## src/rtl/scan_pkg.sv

```systemverilog
// Shared definitions for the 8-digit display scan controller.
// Slot geometry (digit count, select width, nibble width) and the scan FSM states.
package scan_pkg;

    localparam int NUM_DIGITS = 8;
    localparam int SEL_W      = 3;
    localparam int NIB_W      = 4;

    typedef enum logic [1:0] {
        IDLE  = 2'd0,
        SHOW  = 2'd1,
        BLANK = 2'd2
    } scan_state_t;

endpackage

```

## src/rtl/scan_dwell_timer.sv

```systemverilog
// Dwell timer for the scan controller.
// It counts up from 0 while run is high. done is high while the count equals the
// terminal value tc. On the cycle after done, the count wraps back to 0.
// clr forces the count to 0 and takes priority over run.
module scan_dwell_timer #(
    parameter int CNT_W = 3
) (
    input  logic             clk,
    input  logic             rst,
    input  logic             clr,
    input  logic             run,
    input  logic [CNT_W-1:0] tc,
    output logic             done
);

    logic [CNT_W-1:0] cnt;

    // Count register: clear wins, then wrap at terminal, else increment while running.
    always_ff @(posedge clk or posedge rst) begin
        if (rst) begin
            cnt <= '0;
        end else if (clr) begin
            cnt <= '0;
        end else if (run) begin
            if (done) begin
                cnt <= '0;
            end else begin
                cnt <= cnt + CNT_W'(1);
            end
        end
    end

    assign done = (cnt == tc);

endmodule

```

## src/rtl/scan_ctrl8.sv

```systemverilog
// Time-multiplexed 8-digit display scan controller.
// It feeds a 3-to-8 active-low digit decoder: sel -> C,B,A and sel_en -> EN.
// hex carries the nibble of the current slot to the segment encoder.
// Build option: define SCAN_BLANK_EN to insert a BLANK_CYC-cycle blanking gap
// after every dwell. This suppresses ghosting.
//
//   state | meaning
//   ------+--------------------------------------------------------------
//   IDLE  | scan stopped, sel parked at 0, decoder disabled
//   SHOW  | current slot driven for DIV cycles (lit if its mask bit is 1)
//   BLANK | decoder disabled for BLANK_CYC cycles before next slot
//         | (present only when SCAN_BLANK_EN is defined)
module scan_ctrl8
    import scan_pkg::*;
#(
    parameter int DIV       = 4,
    parameter int BLANK_CYC = 2
) (
    input  logic                        clk,
    input  logic                        rst,
    input  logic                        en,
    input  logic [NUM_DIGITS*NIB_W-1:0] digits,
    input  logic [NUM_DIGITS-1:0]       mask,
    output logic [SEL_W-1:0]            sel,
    output logic                        sel_en,
    output logic [NIB_W-1:0]            hex,
    output logic                        frame
);

    localparam int MAX_CYC = (DIV > BLANK_CYC) ? DIV : BLANK_CYC;
    localparam int CNT_W   = $clog2(MAX_CYC + 1);

    localparam logic [CNT_W-1:0] TC_SHOW  = CNT_W'(DIV - 1);
    localparam logic [SEL_W-1:0] SEL_LAST = SEL_W'(NUM_DIGITS - 1);

    scan_state_t      state_q, state_d;
    logic [SEL_W-1:0] sel_q, sel_d;
    logic             frame_q, frame_d;
    logic             tmr_clr, tmr_run, tmr_done;
    logic [CNT_W-1:0] tmr_tc;

`ifdef SCAN_BLANK_EN
    localparam logic [CNT_W-1:0] TC_BLANK = CNT_W'(BLANK_CYC - 1);
    assign tmr_tc = (state_q == BLANK) ? TC_BLANK : TC_SHOW;
`else
    assign tmr_tc = TC_SHOW;
`endif

    scan_dwell_timer #(
        .CNT_W (CNT_W)
    ) u_dwell (
        .clk  (clk),
        .rst  (rst),
        .clr  (tmr_clr),
        .run  (tmr_run),
        .tc   (tmr_tc),
        .done (tmr_done)
    );

    // State, slot index and frame pulse registers.
    always_ff @(posedge clk or posedge rst) begin
        if (rst) begin
            state_q <= IDLE;
            sel_q   <= '0;
            frame_q <= 1'b0;
        end else begin
            state_q <= state_d;
            sel_q   <= sel_d;
            frame_q <= frame_d;
        end
    end

    // Next-state logic. Dropping en stops the scan at once, with no wait for the dwell to end.
    // frame is flagged only when slot 7 hands over to slot 0.
    always_comb begin
        state_d = state_q;
        sel_d   = sel_q;
        frame_d = 1'b0;
        tmr_clr = 1'b0;
        tmr_run = 1'b0;
        if (!en) begin
            state_d = IDLE;
            sel_d   = '0;
            tmr_clr = 1'b1;
        end else begin
            case (state_q)
                IDLE: begin
                    state_d = SHOW;
                    sel_d   = '0;
                    tmr_clr = 1'b1;
                end
                SHOW: begin
                    tmr_run = 1'b1;
                    if (tmr_done) begin
`ifdef SCAN_BLANK_EN
                        state_d = BLANK;
`else
                        sel_d   = sel_q + SEL_W'(1);
                        frame_d = (sel_q == SEL_LAST);
`endif
                    end
                end
`ifdef SCAN_BLANK_EN
                BLANK: begin
                    tmr_run = 1'b1;
                    if (tmr_done) begin
                        state_d = SHOW;
                        sel_d   = sel_q + SEL_W'(1);
                        frame_d = (sel_q == SEL_LAST);
                    end
                end
`endif
                default: begin
                    state_d = IDLE;
                    sel_d   = '0;
                    tmr_clr = 1'b1;
                end
            endcase
        end
    end

    assign sel    = sel_q;
    assign frame  = frame_q;
    assign hex    = digits[{sel_q, 2'b00} +: NIB_W];
    assign sel_en = (state_q == SHOW) & mask[sel_q];

endmodule
```

## config.mk

```make
export PLATFORM = asap7
export DESIGN_NAME = scan_ctrl8
export DESIGN_NICKNAME = d
export VERILOG_FILES = /design/src/rtl/scan_pkg.sv /design/src/rtl/scan_dwell_timer.sv /design/src/rtl/scan_ctrl8.sv
export SDC_FILE = /design/constraint.sdc
export NUM_CORES = 1
export LEC_CHECK = 0
export ABC_AREA = 1
export BUFFER_PORTS_ARGS = -buffer_cell BUFx2_ASAP7_75t_R
export CORE_ASPECT_RATIO = 1.4
export CORE_MARGIN = 1
export CORE_UTILIZATION = 45
export CORNER = WC
export DETAILED_ROUTE_END_ITERATION = 8
export GPL_TIMING_DRIVEN = 0
export PLACE_DENSITY = 0.85
export SETUP_SLACK_MARGIN = 2.0
export SYNTH_ARGS = -nofsm -noshare
export SYNTH_HDL_FRONTEND = slang
export SYNTH_HIERARCHICAL = 1
export SYNTH_MINIMUM_KEEP_SIZE = 0
export SYNTH_SLANG_ARGS = --single-unit
```

## constraint.sdc

```tcl
# times in ps, capacitances in fF
create_clock -name clk -period 395 [get_ports clk]
set_input_delay 39.5 -clock clk [delete_from_list [all_inputs] [get_ports clk]]
set_output_delay 39.5 -clock clk [all_outputs]
set_load 3 [all_outputs]
```

## asap7_excerpts/config.mk

```make
# Excerpt of asap7/config.mk
# The design's config.mk overrides what is set with ?=.
export DONT_USE_CELLS          = *x1p*_ASAP7* *xp*_ASAP7*
export DONT_USE_CELLS          += SDF* ICG*
export MIN_ROUTING_LAYER       ?= M2
export MIN_CLK_ROUTING_LAYER   ?= M4
export MAX_ROUTING_LAYER       ?= M7
```

## asap7_excerpts/tech.lef

```lef
# Excerpt of asap7/lef/asap7_tech_1x_201209.lef
LAYER M2
  TYPE ROUTING ;
  DIRECTION HORIZONTAL ;
  WIDTH 0.018 ;
  PITCH 0.045 0.036 ;
END M2
LAYER M3
  TYPE ROUTING ;
  DIRECTION VERTICAL ;
  PITCH 0.036 ;
  WIDTH 0.018 ;
END M3
LAYER M4
  TYPE ROUTING ;
  DIRECTION HORIZONTAL ;
  PITCH 0.048 ;
  WIDTH 0.024 ;
END M4
LAYER M5
  TYPE ROUTING ;
  DIRECTION VERTICAL ;
  PITCH 0.048 ;
  WIDTH 0.024 ;
END M5
LAYER M6
  TYPE ROUTING ;
  DIRECTION HORIZONTAL ;
  PITCH 0.064 ;
  WIDTH 0.032 ;
END M6
LAYER M7
  TYPE ROUTING ;
  DIRECTION VERTICAL ;
  PITCH 0.064 ;
  WIDTH 0.032 ;
  TYPE ROUTING ;
  DIRECTION VERTICAL ;
END M7
# Excerpt of asap7/lef/asap7sc7p5t_28_R_1x_220121a.lef
SITE asap7sc7p5t
  CLASS CORE ;
  SIZE 0.054 BY 0.270 ;
END asap7sc7p5t
```

## asap7_excerpts/setRC.tcl

```tcl
# Excerpt of asap7/setRC.tcl
# kohm/um and fF/um, for estimates until the routed wires are extracted.
set_layer_rc -layer M2 -resistance 4.62311E-02 -capacitance 1.84542E-01
set_layer_rc -layer M3 -resistance 3.63251E-02 -capacitance 1.53955E-01
set_layer_rc -layer M4 -resistance 2.03083E-02 -capacitance 1.89434E-01
set_layer_rc -layer M5 -resistance 1.93005E-02 -capacitance 1.71593E-01
set_layer_rc -layer M6 -resistance 1.18619E-02 -capacitance 1.76146E-01
set_layer_rc -layer M7 -resistance 1.25311E-02 -capacitance 1.47030E-01
set_wire_rc -signal -resistance 3.23151E-02 -capacitance 1.73323E-01
set_wire_rc -clock -resistance 5.13971E-02 -capacitance 1.44549E-01
```

## asap7_excerpts/cells.lib

```liberty
/* An excerpt, not the whole library; the values are those that the flow read. It holds, for a
   selection of cell families, the type with the most total area after synthesis (run 1). Some cells
   of the worst setup path after synthesis (run 1) are included. Some of that path's arcs have their
   delay table, with only the index points near the path's slews and loads. Where several tables fit
   an arc's edges, the slowest sets its delay; tables that set no delay on this path are left out.
   All files have the units and conditions of the first. Other cells, attributes and tables are
   omitted. */
/* asap7/lib/NLDM/asap7sc7p5t_OA_RVT_SS_nldm_211120.lib.gz */
library (asap7sc7p5t_OA_RVT_SS_nldm_211120) {
  delay_model : table_lookup;
  capacitive_load_unit (1,ff);
  leakage_power_unit : "1pW";
  time_unit : "1ps";
  voltage_unit : "1V";
  nom_temperature : 100;
  nom_voltage : 0.63;
  operating_conditions (PVT_0P63V_100C) {
    process : 1;
    temperature : 100;
    voltage : 0.63;
  }
  cell (OAI21x1_ASAP7_75t_R) {
    area : 0.11664;
    leakage_power () {
      value : 1909.21;
    }
    pin (Y) {
      direction : output;
      function : "(!A1 * !A2) + (!B)";
      max_capacitance : 46.08;
    }
    pin (A1) {
      direction : input;
      capacitance : 1.02824;
    }
    pin (A2) {
      direction : input;
      capacitance : 0.874367;
    }
    pin (B) {
      direction : input;
      capacitance : 1.16756;
    }
  }
}
/* asap7/lib/NLDM/asap7sc7p5t_SEQ_RVT_SS_nldm_220123.lib */
library (asap7sc7p5t_SEQ_RVT_SS_nldm_220123) {
  lu_table_template (delay_template_7x7) {
    variable_1 : input_net_transition;
    variable_2 : total_output_net_capacitance;
  }
  cell (DFFASRHQNx1_ASAP7_75t_R) {
    area : 0.37908;
    leakage_power () {
      value : 4004.39;
    }
    pin (QN) {
      direction : output;
      function : "IQN";
      max_capacitance : 46.08;
      timing () {
        related_pin : "CLK";
        timing_sense : non_unate;
        timing_type : rising_edge;
        cell_fall (delay_template_7x7) {
          index_1 ("5, 10");
          index_2 ("2.88, 5.76");
          values ( \
            "103.894, 124.444", \
            "105.75, 126.286" \
          );
        }
      }
    }
    pin (CLK) {
      direction : input;
      capacitance : 0.433982;
    }
    pin (D) {
      direction : input;
      capacitance : 0.527811;
    }
    pin (RESETN) {
      direction : input;
      capacitance : 0.704025;
    }
    pin (SETN) {
      direction : input;
      capacitance : 1.02641;
    }
    ff (IQN,IQNN) {
      clear : "!SETN";
      clocked_on : "CLK";
      next_state : "!D";
      preset : "!RESETN";
    }
  }
}
/* asap7/lib/NLDM/asap7sc7p5t_SIMPLE_RVT_SS_nldm_211120.lib.gz */
library (asap7sc7p5t_SIMPLE_RVT_SS_nldm_211120) {
  lu_table_template (delay_template_7x7_x1) {
    variable_1 : input_net_transition;
    variable_2 : total_output_net_capacitance;
  }
  cell (AND3x1_ASAP7_75t_R) {
    area : 0.08748;
    pin (Y) {
      direction : output;
      function : "(A * B * C)";
      max_capacitance : 46.08;
      timing () {
        related_pin : "C";
        timing_sense : positive_unate;
        timing_type : combinational;
        cell_rise (delay_template_7x7_x1) {
          index_1 ("40, 80, 160");
          index_2 ("1.44, 2.88");
          values ( \
            "47.1267, 57.3482", \
            "53.3992, 63.8947", \
            "63.0106, 73.7099" \
          );
        }
      }
    }
    pin (A) {
      direction : input;
      capacitance : 0.548668;
    }
    pin (B) {
      direction : input;
      capacitance : 0.511133;
    }
    pin (C) {
      direction : input;
      capacitance : 0.510343;
    }
  }
  cell (NOR2x1_ASAP7_75t_R) {
    area : 0.08748;
    leakage_power () {
      value : 1352.53;
    }
    pin (Y) {
      direction : output;
      function : "(!A * !B)";
      max_capacitance : 46.08;
      timing () {
        related_pin : "B";
        timing_sense : negative_unate;
        timing_type : combinational;
        cell_fall (delay_template_7x7_x1) {
          index_1 ("10, 20, 40");
          index_2 ("1.44, 2.88");
          values ( \
            "15.5936, 22.746", \
            "19.281, 26.4083", \
            "25.8017, 33.9297" \
          );
        }
      }
    }
    pin (A) {
      direction : input;
      capacitance : 0.940205;
    }
    pin (B) {
      direction : input;
      capacitance : 0.955654;
    }
  }
  cell (NOR3x2_ASAP7_75t_R) {
    area : 0.2916;
    pin (Y) {
      direction : output;
      function : "(!A * !B * !C)";
      max_capacitance : 92.16;
      timing () {
        related_pin : "A";
        timing_sense : negative_unate;
        timing_type : combinational;
        cell_rise (delay_template_7x7_x1) {
          index_1 ("40, 80");
          index_2 ("1.44, 2.88");
          values ( \
            "21.6122, 27.7049", \
            "25.8544, 33.745" \
          );
        }
      }
      timing () {
        related_pin : "C";
        timing_sense : negative_unate;
        timing_type : combinational;
        cell_rise (delay_template_7x7_x1) {
          index_1 ("20, 40, 80");
          index_2 ("1.44, 2.88, 5.76");
          values ( \
            "22.098, 26.8548, 36.1901", \
            "25.7144, 30.8963, 40.4492", \
            "29.7041, 35.7859, 46.6623" \
          );
        }
      }
    }
    pin (A) {
      direction : input;
      capacitance : 2.50344;
    }
    pin (B) {
      direction : input;
      capacitance : 2.43679;
    }
    pin (C) {
      direction : input;
      capacitance : 2.24021;
    }
  }
  cell (XNOR2x2_ASAP7_75t_R) {
    area : 0.16038;
    pin (Y) {
      direction : output;
      function : "(A * B) + (!A * !B)";
      max_capacitance : 92.16;
      timing () {
        related_pin : "B";
        timing_sense : positive_unate;
        timing_type : combinational;
        when : "A";
        cell_fall (delay_template_7x7_x1) {
          index_1 ("40, 80");
          index_2 ("1.44, 2.88");
          values ( \
            "48.033, 53.5825", \
            "56.0522, 61.7582" \
          );
        }
      }
    }
    pin (A) {
      direction : input;
      capacitance : 0.902191;
    }
    pin (B) {
      direction : input;
      capacitance : 0.858791;
    }
  }
}
```

Yosys cells after proc, flatten, opt, wreduce, memory -nomap -nowiden:

Index checks and enable logic that the tools add are counted.

* bits in registers: 9
* latch bits: 0
* memory bits (writable): 0
* bits in read-only memories: 0
* output and inout bits: 9
* word-level logic and storage cells: 33
* memories: 0

* add/subtract/negate cells: 2
* multiply operators: 0
* div/mod/pow operators: 0
* order comparisons: 1
* eq/ne operators: 5
* shift-type cells: 1
* multiplexer cells: 17
* bitwise gates (word level): 1
* reduce and logical (&&, ||, !) cells: 2

Operator list (number)
* $shiftx A32 B6 Y4: 1
* $mux W3: 6
* $mux W1: 8
* $add A3 B1 Y3 const B: 2
* $lt A3 B4 Y1 const B: 1
* $pmux W2 S2: 1
* $bmux W1 S3: 1
* $eq A3 B2 Y1 const B: 1
* $eq A3 B3 Y1 const B: 1
* $ne A3 B3 Y1 const B: 1
* $eq A2 B1 Y1 const B: 1
* $logic_not A2 Y1: 1
* $mux W2: 1
* $ne A2 B2 Y1 const B: 1
* $reduce_bool A2 Y1: 1
* $and A1 B1 Y1: 1

Depth between registers and ports, before layout:

Gate-level depths: netlist (run 1).

* word-level depth: 5
* mapped depth: 7
* gate-level depth less buffers: 6

Hierarchy:

Netlist (run 1), hierarchy kept.

By module, submodules not included
* scan_ctrl8: instances 1, cells each 113, area an instance 12.889 um2
* scan_dwell_timer: instances 1, cells each 26, area an instance 3.732 um2

Worst setup path before layout (run 1):

OpenSTA, ideal clock, no wires.

* kind: reg-to-reg
* from: reg u_dwell.cnt[1]
* to: reg sel_q[2], in the netlist sel[2]
* library setup time: 37.4 ps
* arrival: 303.2 ps
* slack: 54.3 ps
* cell stages (with the launch flop): 6
* path buffers: 0
* period minus slack after synthesis: 340.7 ps
* cell sequence: DFFASRHQNx1 -> XNOR2x2 -> NOR3x2 -> AND3x1 -> NOR2x1 -> NOR3x2

* word-level cells in the longest chain between the ends: 2

Ends and longest elaborated chain
* start: declaration: RTL line scan_dwell_timer.sv:16 `logic [CNT_W-1:0] cnt;`
* start signal: assignment: RTL line scan_dwell_timer.sv:28 `cnt <= cnt + CNT_W'(1);`
* $eq A3 B2 Y1: RTL line scan_dwell_timer.sv:33 `assign done = (cnt == tc);`
* via tmr_done: RTL line scan_ctrl8.sv:39 `logic tmr_clr, tmr_run, tmr_done;`
* $ne A3 B3 Y1 (no line)
* end signal: assignment: RTL line scan_ctrl8.sv:68 `sel_q <= sel_d;`
* end: declaration: RTL line scan_ctrl8.sv:37 `logic [SEL_W-1:0] sel_q, sel_d;`

The timed path passes the listed nets, and every way through them passes these cells.
A chain may end at the register's enable or synchronous reset.

Worst setup path in the final report (run 1):

* from: reg sel_q[1], in the netlist sel[1]
* to: out hex[1]

* word-level cells in the longest chain between the ends: 1

Ends and longest elaborated chain
* $shiftx A32 B6 Y4: RTL line scan_ctrl8.sv:124 `assign hex = digits[{sel_q, 2'b00} +: NIB_W];`
* end: declaration: RTL line scan_ctrl8.sv:26 `output logic [NIB_W-1:0] hex,`

No other way between the ends.

Use of the excerpt's cells after synthesis (run 1):

Instances and area
* OAI21x1: number 35, total area 4.082 um2
* DFFASRHQNx1: number 8, total area 3.033 um2
* NOR2x1: number 25, total area 2.187 um2
* NOR3x2: number 2, total area 0.583 um2
* AND3x1: number 5, total area 0.437 um2
* XNOR2x2: number 2, total area 0.321 um2
* other types (19): number 62, total area 5.978 um2
* total: number 139, total area 16.621 um2

Worst setup path after synthesis (run 1), arc by arc:

OpenSTA, ideal clock, no wires.

* kind: reg-to-reg
* launch clock arrival: 0.0 ps

Arcs
* DFFASRHQNx1: arc CLK -> QN, edge in and out rise -> fall, input transition 0.0 ps, load capacitance 4.00 fF, cell delay 110.1 ps, arrival at the output 110.1 ps
* XNOR2x2: arc B -> Y, edge in and out fall -> fall, input transition 70.6 ps, load capacitance 2.24 fF, cell delay 57.3 ps, arrival at the output 167.4 ps
* NOR3x2: arc C -> Y, edge in and out fall -> rise, input transition 23.8 ps, load capacitance 4.75 fF, cell delay 33.7 ps, arrival at the output 201.1 ps
* AND3x1: arc C -> Y, edge in and out rise -> rise, input transition 47.6 ps, load capacitance 2.08 fF, cell delay 52.9 ps, arrival at the output 254.0 ps
* NOR2x1: arc B -> Y, edge in and out rise -> fall, input transition 39.0 ps, load capacitance 2.50 fF, cell delay 31.4 ps, arrival at the output 285.4 ps
* NOR3x2: arc A -> Y, edge in and out fall -> rise, input transition 41.1 ps, load capacitance 0.53 fF, cell delay 17.8 ps, arrival at the output 303.2 ps

* arrival: 303.2 ps
* data required time: 357.6 ps
* slack: 54.3 ps

==> flow_summary.toml, run 1 <==
[critical_path]
worstSetupEndpointType = "output port"
setup.worst_path.class = "flop to output port"
cpMaxStageDelayCell = "DFFASRHQNx1"
required_ps = 356
crit_chain = "INVx3 -> BUFx12f -> OAI21x1 -> AOI21x1 -> NOR2x1 -> NOR2x2 -> BUFx6f"
slowest_delay_ps = 113
cp-start-kind = "flop"
critPathMaxFanout = 5
cp_data_arrival_time_ps = 355

[grt]
track_usage_pct = 6.98
grt_pass1_wl_um = 593
grt_pass1_vias = 1348
grt_max_degree = 11
grt-ovfl-total = 0

[die]
rows = 26
io_pins = 52
die_area_sq_um = 65.6
die_w_um = 7.14
start_util_pct = 46.6
core_sq_um = 35.6
floorplan.die.height_um = 9.19

[cts]
clockRootBuffer = "BUFx2"
cts-htree-levels = 1
cts_tree = "done"
clk_pin_slew_ps = 24
cts_buffers = 3
clock-sinks = 8
clock_path_buffers = 2
clk_latency_ps = 55

[place]
place_hpwl_um = 294
gp_congestion = 0.487
io_buffers = 51
dpl_cell_area_sq_um = 22.2

[final_layout]
fin_nets = 255
num_antenna_cells = 0
ff_latch_area_sq_um = 3.03
layout-drive-gt1-share_pct = 41.9
design_area_sq_um = 23.7
fillCellCount = 201
multi_input_area_sq_um = 10.8
syn2layout_area_growth_pct = 42.8

[yosys]
yosys-top-cells-area = "OAI21x1, DFFASRHQNx1, NOR2x1, AOI21x1, INVx1"
synthCells = 139
ys_types = 25
synth_top_area_share_pct = 24.6
yosysWarnings = 33
syn_area_sq_um = 16.6
synthArstFlopShare_pct = 100
synth_seq_area_share_pct = 18.2
yosys.area.top_type = "OAI21x1"
synth_area_per_cell_sq_um = 0.120
synth_common_cells = "OAI21x1, NOR2x1, INVx1"
synth_most_common_cell = "OAI21x1"
synth_flop_cell = "DFFASRHQNx1"
ys_seq_elements = 8

[sta]
max_slew_margin_pct = 70.9
hold_viol_final = 0
slew_viol_final = 0
finalCritPeriodShare_pct = 100
rsz0062_at_grt = "yes"
tightest_slew_ps = 93.2
fmax_mhz = 2530
finalSetupViolations = 0
skew_ps = 3.56
finalWorstPathRequiredPeriod_ps = 395
hold-worst-slack_ps = 16.4

[detailed_routing]
viasPerCell = 5.37
wl_m2_um = 111
routed_wl_um = 370
vias = 1407
first_iter_violations = 18
routedWlPerCell_um = 1.41
m3_length_um = 190
dr_wl_m4_um = 38
first_pass_iters = 2
drc = 0
antenna_left = 0

[status]
status = "complete, no violations"

[pwr]
cellLeakagePower_nw = 334
peakVddDrop_mv = 0.841
powerDensity_nw_per_um2 = 1930

[min_path]
hp-class = "primary input to flop"

[flow_run]
drv_cap = 0
==> repair_timing <==
action                     in CTS  in global routing
setup buffers                   4                  3
hold endpoints to repair        8                  0
hold buffers                    1                  0
gates cloned                    0                  1
setup endpoints to repair       5                  5
gates resized for setup         4                  8
pin swaps                       4                  7
==> critical path: cells and delay by family, from the launching register on <==
| family | cells | cell delay (ps) |
|---|---|---|
| simple gates | 2 | 43 |
| flops | 1 | 113 |
| buf+inv | 3 | 100 |
| compound gates | 2 | 42 |
==> cell families (layout without fill, tap and decap cells) <==
group           Yosys count  after routing  share of synthesized area (%)
compound gates           46             46                           32.0
xor+xnor                  4              4                           3.95
flops                     8              8                           18.2
other cells               3             11                          0.789
buf+inv                  32             95                           16.0
simple gates             46             46                           29.0
==> per-layer routing <==
layer	global-route usage [%]	share of wire, %	vias up
M1	-	-	569
M2	14.2	30	709
M3	14.3	51	95
M4	1.94	10	34
M5	3.41	7.8	0
M6	0	0	0
M7	0	0	-
==> registers in the layout (all words and copies together) (netlist names) <==
register,cells
state_q,1
frame,1
sel,3
u_dwell/cnt,3
==> final cells by class <==
| cell class | instances | area share (%) |
|---|---|---|
| timing repair buffer | 60 | 20.7 |
| inverter | 22 | 4.73 |
| tie | 11 | 2.03 |
| tap | 52 | 6.39 |
| buffer | 10 | 6.94 |
| sequential | 8 | 12.8 |
| clock buffer | 3 | 0.921 |
| multi-input combinational | 96 | 45.5 |
==> per-stage QoR <==
stage / std cells / worst slack [ps] / utilization (%) / TNS [ps] / power [W]
2_1_floorplan: 147 / 54.3 / - / 0 / 0.0000244
3_3_place_gp: 250 / 37.7 / 62.3 / 0 / 0.0000324
3_5_place_dp: 250 / 39.1 / 62.3 / 0 / 0.0000326
4_1_cts: 258 / 0.866 / 64.6 / 0 / 0.0000451
5_1_grt: 262 / -14.4 / 66.6 / -53.4 / 0.0000480
6_report: 262 / 0.0663 / 66.6 / 0 / 0.0000457
==> cell usage in the layout (no fill, tap or decap), drive strengths merged, types with 4 or more instances in the layout <==
cell,Yosys,routed
DFFASRHQN,8,8
AND3,5,5
NAND2,4,4
OAI21,35,35
AOI21,9,9
NOR2,30,30
TIEHI,2,10
INV,22,22
BUF,10,73
==> power by group <==
part           leakage (nW)  total (W)  switching [W]  internal, W
clock network          2.83  0.0000120     0.00000598   0.00000602
logic                   316  0.0000222      0.0000109    0.0000110
registers              15.2  0.0000115    0.000000228    0.0000113
total                   334  0.0000457      0.0000171    0.0000283
==> worst paths after layout <==
kind,endpoint,start,slack [ps],depth (start not counted)
setup reg to reg,sel[2],u_dwell/cnt[1],34,5
min in group asynchronous,u_dwell/cnt[2],rst,18,3
hold reg to reg,u_dwell/cnt[2],u_dwell/cnt[2],126,2
hold / removal,state_q[0],en,16,2
setup / recovery,hex[1],sel[1],0.07,7
max in group asynchronous,sel[0],rst,347,3
(Power assumes the default switching activity.)
==> run 2, diff against run 1 <==
--- a/config.mk
+++ b/config.mk
@@ -7,13 +7,12 @@
 export LEC_CHECK = 0
 export ABC_AREA = 1
 export BUFFER_PORTS_ARGS = -buffer_cell BUFx2_ASAP7_75t_R
-export CORE_ASPECT_RATIO = 1.4
 export CORE_MARGIN = 1
-export CORE_UTILIZATION = 45
+export CORE_UTILIZATION = 50
 export CORNER = WC
 export DETAILED_ROUTE_END_ITERATION = 8
 export GPL_TIMING_DRIVEN = 0
-export PLACE_DENSITY = 0.85
+export PLACE_DENSITY = 0.92
 export SETUP_SLACK_MARGIN = 2.0
 export SYNTH_ARGS = -nofsm -noshare
 export SYNTH_HDL_FRONTEND = slang
==> constraint.sdc (replaced) <==
# times in ps, capacitances in fF
create_clock -name clk -period 395 [get_ports clk]
set_input_delay 118.5 -clock clk [delete_from_list [all_inputs] [get_ports clk]]
set_output_delay 118.5 -clock clk [all_outputs]
set_load 3 [all_outputs]
==> flow_summary.toml, run 2 (same netlist as run 1, synthesis figures left out) <==
[final_layout]
design_area_sq_um = 24.6
num_antenna_cells = 0
ff_latch_area_sq_um = 3.03
finalNonFillerCells = 258
fin_nets = 261
layout-drive-gt1-share_pct = 45.4
fillCellCount = 157
final_cell_mix = "BUFx2, OAI21x1, NOR2x1"
layout_commonest_cell = "BUFx2"
syn2layout_area_growth_pct = 47.7
final_util_pct = 75.7
multi_input_area_sq_um = 11.0

[critical_path]
r2r_start = "u_dwell/cnt[1]"
setup.worst_path.class = "flop to output port"
slowest_delay_ps = 88
crit_chain = "BUFx6f -> INVx8 -> BUFx12f -> NOR2x1 -> NOR2x1 -> OAI21x1 -> NOR2x1 -> BUFx3"
cpMaxStageDelayCell = "DFFASRHQNx1"
rrSetupSlack_ps = 35
cp-start-kind = "flop"
critPathMaxFanout = 8
required_ps = 277
reg2reg_to = "sel[2]"
crit_top_cell = "NOR2x1"
cp_data_arrival_time_ps = 355
rr_worst_depth = 5
worstSetupEndpointType = "output port"

[cts]
cts_buffers = 3
cts_hold_buf = 0
clock_path_buffers = 2
clockRootBuffer = "BUFx2"
clock-sinks = 8
cts-htree-levels = 1
clk_pin_slew_ps = 22
clk_latency_ps = 54
cts_tree = "done"

[sta]
setup_tns_ps = -389
finalWorstPathRequiredPeriod_ps = 474
rsz0062_at_grt = "yes"
finalSetupViolations = 6
slew_viol_final = 0
skew_ps = 3.64
hold_viol_final = 0
tightest_slew_ps = 86.8
max_slew_margin_pct = 72.9
setup_slack_ps = -78.7
fmax_mhz = 2110
finalCritPeriodShare_pct = 120

[detailed_routing]
vias = 1456
drc = 0
antenna_left = 0
routed_wl_um = 405
viasPerCell = 5.64
routedWlPerCell_um = 1.57
first_iter_violations = 8
first_pass_iters = 2

[die]
floorplan.die.height_um = 7.77
die_w_um = 7.77
core_sq_um = 32.5
io_pins = 52
start_util_pct = 51.2
die_area_sq_um = 60.3
rows = 21

[place]
gp_congestion = 0.493
placedCellCount = 240
io_buffers = 51
dpl_cell_area_sq_um = 21.9
place_hpwl_um = 294

[grt]
grt_pass1_wl_um = 625
grt-ovfl-total = 0
track_usage_pct = 8.20
grt_pass1_vias = 1372
grt_max_degree = 11

[status]
violations = "negative setup slack"
status = "finished with violations"

[min_path]
hp-class = "primary input to async pin"

[pwr]
p_total_w = 0.0000465
cellLeakagePower_nw = 368
peakVddDrop_mv = 1.17
powerDensity_nw_per_um2 = 1900

[flow_run]
drv_cap = 0
run 2: changes by cell type in the layout (fill, tap and decap cells not counted):
cell	delta
BUFx12f	+2
BUFx2	+2
BUFx3	+3
BUFx4f	-2
BUFx6f	+1
INVx3	-1
INVx5	+1
NOR2x1	-4
NOR2x2	+4
run 2: worst max-delay path, delay by kind of cell, from the launching register on:
family,cells,cell delay [ps]
simple gates,3,60
buf+inv,4,121
compound gates,1,27
flops,1,88
run 2: layout make-up:
class / count / share of cell area (%)
Sequential cell: 8 / 12.4
Tie cell: 11 / 1.96
Clock buffer: 3 / 0.891
Buffer: 10 / 7.90
Multi-Input combinational cell: 96 / 45.0
Tap cell: 42 / 4.99
Inverter: 22 / 4.69
Timing Repair Buffer: 66 / 22.3
run 2: metrics by stage:
stage,worst slack (ps),hold WS (ps)
after floorplan,0.833,101
after detailed placement,-35.4,122
after CTS,-73.0,72.4
after global routing,-88.7,71.7
final,-78.7,72.5
after global placement,-34.1,120
run 2: power by group:
group / internal [W] / total [W] / switching, W
sequential: 0.0000113 / 0.0000115 / 0.000000239
clock: 0.00000601 / 0.0000116 / 0.00000555
combinational: 0.0000117 / 0.0000234 / 0.0000114
total: 0.0000290 / 0.0000465 / 0.0000172
run 2: worst max path at each step:
stage,start,endpoint,slack (ps),depth (start not counted)
global placement,sel[1],hex[1],-34,7
CTS,sel[0],sel_en,-73,8
floorplan,sel[1],hex[3],0.8,6
detailed placement,sel[1],hex[1],-35,7
finish,sel[0],sel_en,-79,8
global route,sel[0],sel_en,-89,8
run 2: timing repair:
action / 4_1_cts / 5_1_grt
hold endpoints to repair: 0 / 0
setup buffers: 10 / 3
pin swaps: 11 / 5
gates cloned: 0 / 2
gates resized for setup: 15 / 12
endpoints found under the setup margin: 8 / 8
run 2: per-layer routing:
metal	up-vias	routed length (um)	part of all wire, %	GRT usage [%]
M5	0	23	5.7	2.18
M4	32	58	14	2.73
M6	0	0	0	0
M7	-	0	0	0
M3	109	193	48	16.9
M2	735	130	32	18.1
M1	580	-	-	-
==> run 3, diff against run 2 <==
--- a/config.mk
+++ b/config.mk
@@ -5,10 +5,9 @@
 export SDC_FILE = /design/constraint.sdc
 export NUM_CORES = 1
 export LEC_CHECK = 0
-export ABC_AREA = 1
 export BUFFER_PORTS_ARGS = -buffer_cell BUFx2_ASAP7_75t_R
-export CORE_MARGIN = 1
-export CORE_UTILIZATION = 50
+export CORE_MARGIN = 2.5
+export CORE_UTILIZATION = 49
 export CORNER = WC
 export DETAILED_ROUTE_END_ITERATION = 8
 export GPL_TIMING_DRIVEN = 0
==> flow_summary.toml, run 3 <==
[min_path]
hp-class = "primary input to async pin"

[cts]
cts_tree = "done"
clock_path_buffers = 2
clk_pin_slew_ps = 23
clk_latency_ps = 54
clockRootBuffer = "BUFx2"
cts-htree-levels = 1
cts_buffers = 3
clock-sinks = 8
cts_hold_buf = 0

[place]
place_hpwl_um = 361
dpl_cell_area_sq_um = 20.3
io_buffers = 51
gp_congestion = 0.476

[critical_path]
required_ps = 277
rr_worst_depth = 8
setup.worst_path.class = "flop to output port"
rrSetupSlack_ps = 5
crit_path_end = "hex[2]"
reg2reg_to = "sel[2]"
r2r_start = "u_dwell/cnt[1]"
critPathMaxFanout = 10
cp-start-kind = "flop"
crit_start = "sel[1]"
cp_data_arrival_time_ps = 392
worstSetupEndpointType = "output port"

[sta]
setup_slack_ps = -116
skew_ps = 3.01
finalSetupViolations = 5
fmax_mhz = 1960
hold_viol_final = 0
finalWorstPathRequiredPeriod_ps = 511
slew_viol_final = 0
tightest_slew_ps = 65.7
rsz0062_at_grt = "yes"
finalCritPeriodShare_pct = 129
hold-worst-slack_ps = 70.5
max_slew_margin_pct = 79.5

[detailed_routing]
routed_wl_um = 426
m3_length_um = 186
routedWlPerCell_um = 1.74
antenna_left = 0
dr_wl_m4_um = 65
drc = 0
first_iter_violations = 28
vias = 1404
first_pass_iters = 3
wl_m2_um = 115
viasPerCell = 5.73

[yosys]
synth-simple-area-share_pct = 31.5
synth_comb_area_leader = "simple AND/OR/NAND/NOR gates"
synthCells = 136
synth_top_area_share_pct = 20.4
synth_area_per_cell_sq_um = 0.109
synth_compound_area_share_pct = 20.4
synth_common_cells = "INVx1, NAND2x1, OA211x2"
yosysWarnings = 33
syn_area_sq_um = 14.9
synth_most_common_cell = "INVx1"
synth_flop_cell = "DFFASRHQNx1"
synth_seq_area_share_pct = 20.4
ys_types = 28
yosys.area.top_type = "DFFASRHQNx1"
synth-xor-area-share_pct = 5.59
yosys-top-cells-area = "DFFASRHQNx1, OA211x2, NAND2x1, INVx1, OR3x1"
synthArstFlopShare_pct = 100
ys_seq_elements = 8
synth_fa_ha_area_share_pct = 0

[pwr]
peakVddDrop_mv = 1.29
cellLeakagePower_nw = 284
powerDensity_nw_per_um2 = 2100

[final_layout]
num_antenna_cells = 0
syn2layout_area_growth_pct = 44.1
design_area_sq_um = 21.4
fillCellCount = 141
layout-drive-gt1-share_pct = 53.6
fin_nets = 252
layout_commonest_cell = "BUFx2"
final_cell_mix = "BUFx2, INVx1, NAND2x1"

[grt]
grt_max_degree = 11
grt_pass1_wl_um = 638
grt_pass1_vias = 1372
track_usage_pct = 4.53
grt-ovfl-total = 0

[status]
status = "finished with violations"
violations = "negative setup slack"

[die]
rows = 19
die_w_um = 10.5
die_area_sq_um = 110
floorplan.die.height_um = 10.5
core_sq_um = 28.0
start_util_pct = 53.1
io_pins = 52

[flow_run]
drv_cap = 0
==> run 3: metal layers <==
layer	vias to the layer above	GRT usage, %	part of all wire [%]
M7	-	0	0
M6	0	0	0
M5	0	4.19	14
M4	37	2.98	15
M3	107	8.17	44
M2	693	7.26	27
M1	567	-	-
==> run 3: worst min-delay path by stage <==
stage                         from             end  cells after the start  slack, ps
floorplan                      rst  u_dwell/cnt[0]                      1        101
global placement    u_dwell/cnt[2]  u_dwell/cnt[2]                      2        129
detailed placement  u_dwell/cnt[2]  u_dwell/cnt[2]                      2        129
CTS                            rst  u_dwell/cnt[2]                      2         71
global route                   rst  u_dwell/cnt[2]                      2         70
finish                         rst  u_dwell/cnt[2]                      2         71
==> run 3: layout make-up <==
type                       count  area, sq um  area share, %
buffer                        11         1.88           8.79
clock buffer                   3        0.219           1.02
inverter                      31         1.47           6.88
multi-input combinational     83         8.56           40.0
sequential                     8         3.03           14.2
tap                           38         1.11           5.18
tie                           12        0.525           2.45
timing repair buffer          59         4.61           21.5
==> run 3: cell families after synthesis <==
group           Yosys count
simple gates             51
flops                     8
compound gates           27
other cells               3
buf+inv                  42
xor+xnor                  5
==> run 3: stage by stage <==
| step | setup TNS, ps | instances | util [%] | worst slack (ps) | total power (W) |
|---|---|---|---|---|---|
| final | -564 | 245 | 76.5 | -116 | 0.0000450 |
| after global routing | -624 | 245 | 76.5 | -126 | 0.0000470 |
| after CTS | -562 | 245 | 76.4 | -115 | 0.0000449 |
| after detailed placement | -312 | 234 | 72.4 | -62.5 | 0.0000318 |
| after global placement | -291 | 234 | 72.4 | -57.0 | 0.0000314 |
| after floorplan | -120 | 145 | - | -22.6 | 0.0000240 |
==> run 3: worst max-delay path: stages, from the launching register on <==
cell         delay (ps)
DFFASRHQNx1          95
BUFx12               52
BUFx6f               34
OA211x2              49
OR3x1                55
NAND2x2              23
BUFx6f               28
==> run 3: where the power goes <==
part           internal (W)   total, W  switching (W)  leakage [nW]
clock network    0.00000603  0.0000121     0.00000604          2.83
registers         0.0000112  0.0000114    0.000000168          15.2
logic             0.0000123  0.0000215     0.00000895           266
total             0.0000296  0.0000450      0.0000152           284
==> run 3: timing repair <==
action / CTS / global route
setup endpoints to repair: 7 / 7
setup buffers: 8 / 0
endpoints found under the hold margin: 0 / 0
gates resized for setup: 9 / 2
pin swaps: 4 / 1
gates cloned: 0 / 0
